--- src/rtl/uart_tx_fifo.sv ---
// UART transmitter (8N1, LSB first, N clocks per bit) fed by a FIFO_DEPTH-entry byte FIFO.
// Define UART_TX_PARITY_EN to insert an even-parity bit before the stop bit (11*N-cycle frame).
module uart_tx_fifo #(
    parameter int unsigned N          = 8,
    parameter int unsigned FIFO_DEPTH = 4
) (
    input  logic       clk,
    input  logic       rst_n,
    input  logic       tx_vld,
    input  logic [7:0] tx_data,
    output logic       tx_rdy,
    output logic       uart_data,
    output logic       tx_busy
);
    localparam int unsigned AW = $clog2(FIFO_DEPTH);
    localparam int unsigned CW = (N > 1) ? $clog2(N) : 1;
    localparam logic [CW-1:0] CNT_LAST = CW'(N - 1);
    localparam logic [AW:0]   DEPTH_C  = (AW + 1)'(FIFO_DEPTH);

    typedef enum logic [2:0] {
        S_IDLE,
        S_START,
        S_DATA,
`ifdef UART_TX_PARITY_EN
        S_PARITY,
`endif
        S_STOP
    } state_t;

    logic [7:0]    r_mem [FIFO_DEPTH];
    logic [AW-1:0] r_wr_ptr;
    logic [AW-1:0] r_rd_ptr;
    logic [AW:0]   r_count;
    logic [AW:0]   w_count_nxt;
    logic          w_push;
    logic          w_pop;
    logic          w_fifo_ne;
    logic [7:0]    w_head;

    state_t        r_state;
    state_t        w_state_nxt;
    logic [CW-1:0] r_cnt;
    logic [CW-1:0] w_cnt_nxt;
    logic [2:0]    r_idx;
    logic [2:0]    w_idx_nxt;
    logic [7:0]    r_sh;
    logic [7:0]    w_sh_nxt;
    logic          r_line;
    logic          w_line_nxt;
    logic          r_busy;
    logic          w_last;
`ifdef UART_TX_PARITY_EN
    logic          r_par;
    logic          w_par_nxt;
`endif

    assign tx_rdy    = (r_count < DEPTH_C);
    assign w_push    = tx_vld && tx_rdy;
    assign w_fifo_ne = (r_count != '0);
    assign w_head    = r_mem[r_rd_ptr];
    assign w_last    = (r_cnt == CNT_LAST);
    assign uart_data = r_line;
    assign tx_busy   = r_busy;

    always_ff @(posedge clk) begin
        if (w_push) begin
            r_mem[r_wr_ptr] <= tx_data;
        end
    end

    always_comb begin
        w_count_nxt = r_count;
        case ({w_push, w_pop})
            2'b10:   w_count_nxt = r_count + 1'b1;
            2'b01:   w_count_nxt = r_count - 1'b1;
            default: w_count_nxt = r_count;
        endcase
    end

    always_ff @(posedge clk or negedge rst_n) begin
        if (!rst_n) begin
            r_wr_ptr <= '0;
            r_rd_ptr <= '0;
            r_count  <= '0;
        end else begin
            if (w_push) begin
                r_wr_ptr <= r_wr_ptr + 1'b1;
            end
            if (w_pop) begin
                r_rd_ptr <= r_rd_ptr + 1'b1;
            end
            r_count <= w_count_nxt;
        end
    end

    always_ff @(posedge clk or negedge rst_n) begin
        if (!rst_n) begin
            r_state <= S_IDLE;
            r_cnt   <= '0;
            r_idx   <= '0;
            r_sh    <= '0;
            r_line  <= 1'b1;
            r_busy  <= 1'b0;
`ifdef UART_TX_PARITY_EN
            r_par   <= 1'b0;
`endif
        end else begin
            r_state <= w_state_nxt;
            r_cnt   <= w_cnt_nxt;
            r_idx   <= w_idx_nxt;
            r_sh    <= w_sh_nxt;
            r_line  <= w_line_nxt;
            r_busy  <= (w_state_nxt != S_IDLE) || (w_count_nxt != '0);
`ifdef UART_TX_PARITY_EN
            r_par   <= w_par_nxt;
`endif
        end
    end

    // The line register is loaded with the value of the upcoming bit on the
    // edge that ends the current one, so uart_data is glitch-free and registered.
    always_comb begin
        w_state_nxt = r_state;
        w_cnt_nxt   = w_last ? '0 : r_cnt + 1'b1;
        w_idx_nxt   = r_idx;
        w_sh_nxt    = r_sh;
        w_line_nxt  = r_line;
        w_pop       = 1'b0;
`ifdef UART_TX_PARITY_EN
        w_par_nxt   = r_par;
`endif
        unique case (r_state)
            S_IDLE: begin
                w_cnt_nxt  = '0;
                w_line_nxt = 1'b1;
                if (w_fifo_ne) begin
                    w_pop       = 1'b1;
                    w_sh_nxt    = w_head;
                    w_line_nxt  = 1'b0;
                    w_state_nxt = S_START;
`ifdef UART_TX_PARITY_EN
                    w_par_nxt   = ^w_head;
`endif
                end
            end
            S_START: begin
                if (w_last) begin
                    w_idx_nxt   = '0;
                    w_line_nxt  = r_sh[0];
                    w_state_nxt = S_DATA;
                end
            end
            S_DATA: begin
                if (w_last) begin
                    w_sh_nxt = {1'b0, r_sh[7:1]};
                    if (r_idx != 3'd7) begin
                        w_idx_nxt  = r_idx + 1'b1;
                        w_line_nxt = r_sh[1];
                    end else begin
`ifdef UART_TX_PARITY_EN
                        w_line_nxt  = r_par;
                        w_state_nxt = S_PARITY;
`else
                        w_line_nxt  = 1'b1;
                        w_state_nxt = S_STOP;
`endif
                    end
                end
            end
`ifdef UART_TX_PARITY_EN
            S_PARITY: begin
                if (w_last) begin
                    w_line_nxt  = 1'b1;
                    w_state_nxt = S_STOP;
                end
            end
`endif
            S_STOP: begin
                if (w_last) begin
                    if (w_fifo_ne) begin
                        w_pop       = 1'b1;
                        w_sh_nxt    = w_head;
                        w_line_nxt  = 1'b0;
                        w_state_nxt = S_START;
`ifdef UART_TX_PARITY_EN
                        w_par_nxt   = ^w_head;
`endif
                    end else begin
                        w_line_nxt  = 1'b1;
                        w_state_nxt = S_IDLE;
                    end
                end
            end
            default: begin
                w_line_nxt  = 1'b1;
                w_state_nxt = S_IDLE;
            end
        endcase
    end

endmodule
--- config.mk ---
export PLATFORM = asap7
export DESIGN_NAME = uart_tx_fifo
export DESIGN_NICKNAME = d
export VERILOG_FILES = /design/src/rtl/uart_tx_fifo.sv
export SDC_FILE = /design/constraint.sdc
export NUM_CORES = 1
export LEC_CHECK = 0
export BUFFER_PORTS_ARGS = -buffer_cell BUFx3_ASAP7_75t_R
export CORE_UTILIZATION = 59
export CORNER = BC
export CTS_CLUSTER_DIAMETER = 15
export DETAILED_ROUTE_END_ITERATION = 8
export PLACE_DENSITY = 0.85
export SLEW_MARGIN = 20
export SYNTH_ARGS = -nofsm -noshare
export SYNTH_HDL_FRONTEND = slang
export SYNTH_SLANG_ARGS = --single-unit
--- constraint.sdc ---
# times in ps, capacitances in fF
create_clock -name clk -period 250 [get_ports clk]
set_input_delay 12.5 -clock clk [delete_from_list [all_inputs] [get_ports clk]]
set_output_delay 12.5 -clock clk [all_outputs]
set_load 10 [all_outputs]
==> flow_metrics.tcl <==
set metrics [dict create \
    stdcell_count 446 \
    diodes 0 \
    wl_m4_microns 58 \
    fp.dieW_microns 10.5 \
    cpMostUsedCell "AOI211x1" \
    drive_gt1_frac 0.372 \
    grt_pass1_vias 2790 \
    worstSetupPathType "reg2reg" \
    vias 2909 \
    setup_slack_ps 13.0 \
    dpl_cell_area_sq_um 46.5 \
    dp_hpwl_microns 471 \
    grt_pass1_wl_mm 1.25 \
    grt_max_degree 30 \
    clk_latency_ps 45 \
    tritoncts "built" \
    cts.clk_slew.worst_paths_ps 23 \
    worstPathMaxFanout 5 \
    finalWirelength_microns 716 \
    place_ws_ps 14.4 \
    final_cell_mix "INVx1 (41), NAND2x1 (39), DFFHQNx1 (32), AO21x1 (31), BUFx2 (31)" \
    avgSynthCellArea_sq_um 0.137 \
    stdcell_area_sq_um 50.2 \
    drc 0 \
    clockBufferDepth 2 \
    crit_family "simple AND/OR/NAND/NOR gates" \
    crit_buf_inv 1 \
    status "complete, no violations" \
    cts_buffers 9 \
    syn_inst 315 \
    hold_viol_final 0 \
    synth-seq-cells 57 \
    synth_cell_type_count 38 \
    cts_resized 0 \
    die_area_sq_um 111 \
    period_needed_ps 237 \
    yosys.area.top_type_share 0.220 \
    crit_path_cell_trace "OR5x1, AOI21x1, AND2x2, FAx1, INVx1, AOI211x1, AO21x1, AOI211x1" \
    area_growth_pct 16.6 \
    crit_path_end_kind "flop" \
    fin_hold_ws_ps 4.92 \
    synth_top_cells_by_area "DFFASRHQNx1 (22%), DFFHQNx1 (22%), NAND2x1 (7.9%)" \
    dr.pass1.iters 3 \
    cts_root_buffer "BUFx2" \
    cp.required_ps 282 \
    cts.sinks 57 \
    slew_headroom 0.640 \
    seq_area_sq_um 18.8 \
    layout.nets 391 \
    fin_util 0.707 \
    grt_use_total 0.0865 \
    place_congestion 0.556 \
    ys_seq_area_frac 0.437 \
    wl_m3_microns 365 \
    setup_viol 0 \
    power.density_nw_per_um2 24100 \
    synthesis.area_sq_um 43.0 \
    worstPathArrival_ps 269 \
    peakVddDrop_v 0.00440 \
    finalCritPeriodShare 0.948 \
    ant_nets 0 \
    cp-start-kind "flop" \
    portBuffers 13 \
    multi_input_area_sq_um 20.8 \
    maxCapViolCount 0 \
    critPathSlowestCell "DFFASRHQNx1" \
    yosys.area.top_type "DFFASRHQNx1" \
    clock_skew_ps 3.63 \
    post_drt_via_cell_ratio 6.52 \
    wl_m2_microns 272 \
    ys_warn_count 1 \
    detail_route.iter0.violations 54 \
    leakage_nw 31.2 \
    dpl.cell_count 407 \
    final_common_cell "INVx1" \
    cts_max_level 3 \
    rows 31 \
    max_freq_mhz 4220 \
    rsz0062_at_grt "no" \
    fillCellCount 348 \
    wl_per_cell_microns 1.61 \
    io_pins 14 \
    hold_path.class "in2reg" \
    initial_core_util 0.606 \
    tightest_slew_ps 115 \
    overflow 0 \
    finalMaxSlewViolations 0 \
    die_h_microns 10.5 \
    core_area_sq_um 71.0 \
    slowest_delay_ps 51 \
]
-- routing by layer --
metal  track usage  share of wire  vias up
M1               -              -     1152
M2           0.196           0.38     1606
M3           0.171           0.51      133
M4          0.0299          0.081       18
M5          0.0251          0.027        0
M6               0              0        0
M7               0              0        -
-- metrics by stage --
stage / setup TNS [ps] / power, mW
2_1_floorplan: -6.29 / 0.862
5_1_grt: 0 / 1.24
6_report: 0 / 1.21
3_3_place_gp: 0 / 0.886
3_5_place_dp: 0 / 0.895
4_1_cts: 0 / 1.21
-- sequential cells by signal, indices dropped and copies added (netlist names), 2 cells and up --
register / flops
r_cnt: 3
r_count: 3
r_idx: 3
r_mem: 32
r_rd_ptr: 2
r_sh: 8
r_state: 2
r_wr_ptr: 2
-- synth_stat cells --
| cell type | number |
|---|---|
| INVx1 | 41 |
| TIEHIx1 | 1 |
| BUFx6f | 1 |
| XNOR2x2 | 3 |
| OAI22x1 | 1 |
| AND4x2 | 1 |
| DFFHQNx1 | 32 |
| XNOR2x1 | 2 |
| AND4x1 | 4 |
| BUFx4f | 2 |
| OR3x1 | 10 |
| AO21x2 | 1 |
| OR3x2 | 1 |
| OA33x2 | 1 |
| NOR3x1 | 1 |
| OA21x2 | 28 |
| OR5x1 | 3 |
| OA31x2 | 7 |
| BUFx2 | 10 |
| AND2x2 | 10 |
| AO221x1 | 1 |
| AOI211x1 | 2 |
| FAx1 | 1 |
| BUFx3 | 6 |
| NAND2x2 | 2 |
| NOR2x1 | 16 |
| NAND2x1 | 39 |
| AND3x1 | 2 |
| XOR2x2 | 1 |
| AO21x1 | 31 |
| AOI21x1 | 2 |
| OR4x2 | 1 |
| MAJx2 | 1 |
| OA211x2 | 19 |
| OAI21x1 | 3 |
| OR2x2 | 2 |
| NAND3x1 | 1 |
| DFFASRHQNx1 | 25 |
-- cells by family (layout without fill, tap and decap cells) --
kind of cell / Yosys count / in the layout / synth area share
compound gates: 96 / 96 / 0.251
simple gates: 93 / 93 / 0.200
buf+inv: 60 / 105 / 0.0797
flops: 57 / 57 / 0.437
xor+xnor: 6 / 6 / 0.0231
fa+ha+maj: 2 / 2 / 0.00780
other cells: 1 / 25 / 0.00102
-- layout make-up --
cell class | count | share of cell area
Clock buffer | 14 | 0.0357
Clock inverter | 2 | 0.00291
Inverter | 41 | 0.0357
Multi-Input combinational cell | 197 | 0.416
Sequential cell | 57 | 0.375
Tap cell | 62 | 0.0360
Tie cell | 25 | 0.0218
Timing Repair Buffer | 48 | 0.0773
-- worst paths after layout --
path                                        from                 endpoint  slack, ps  cells after the start
max                         r_state[1]$_DFF_PN0_     r_count[1]$_DFF_PN0_         13                      8
min                                   tx_data[6]    r_mem[1][6]$_DFFE_PP_          5                      4
max reg2reg                 r_state[1]$_DFF_PN0_     r_count[1]$_DFF_PN0_         13                      8
min reg2reg                r_mem[2][7]$_DFFE_PP_    r_mem[2][7]$_DFFE_PP_         45                      2
max in group asynchronous                  rst_n    uart_data$_DFFE_PN1P_        194                      4
min in group asynchronous                  rst_n  r_rd_ptr[1]$_DFFE_PN0P_         12                      4
-- report_power, final --
| part | internal [mW] | switching, mW |
|---|---|---|
| combinational | 0.187 | 0.121 |
| sequential | 0.495 | 0.0907 |
| clock | 0.177 | 0.136 |
| total | 0.859 | 0.347 |
-- worst reg2reg max path: stages, from the launching register on --
cell,delay (ps)
DFFASRHQNx1,51
OR5x1,40
AOI21x1,19
AND2x2,22
FAx1,41
INVx1,14
AOI211x1,9
AO21x1,19
AOI211x1,11
-- timing repair --
action | 4_1_cts | 5_1_grt
hold endpoints to repair | 60 | 0
hold buffers | 22 | 0
setup buffers | 0 | 1
endpoints found under the setup margin | 0 | 1
No activity file was read; power rests on OpenSTA's default activity.
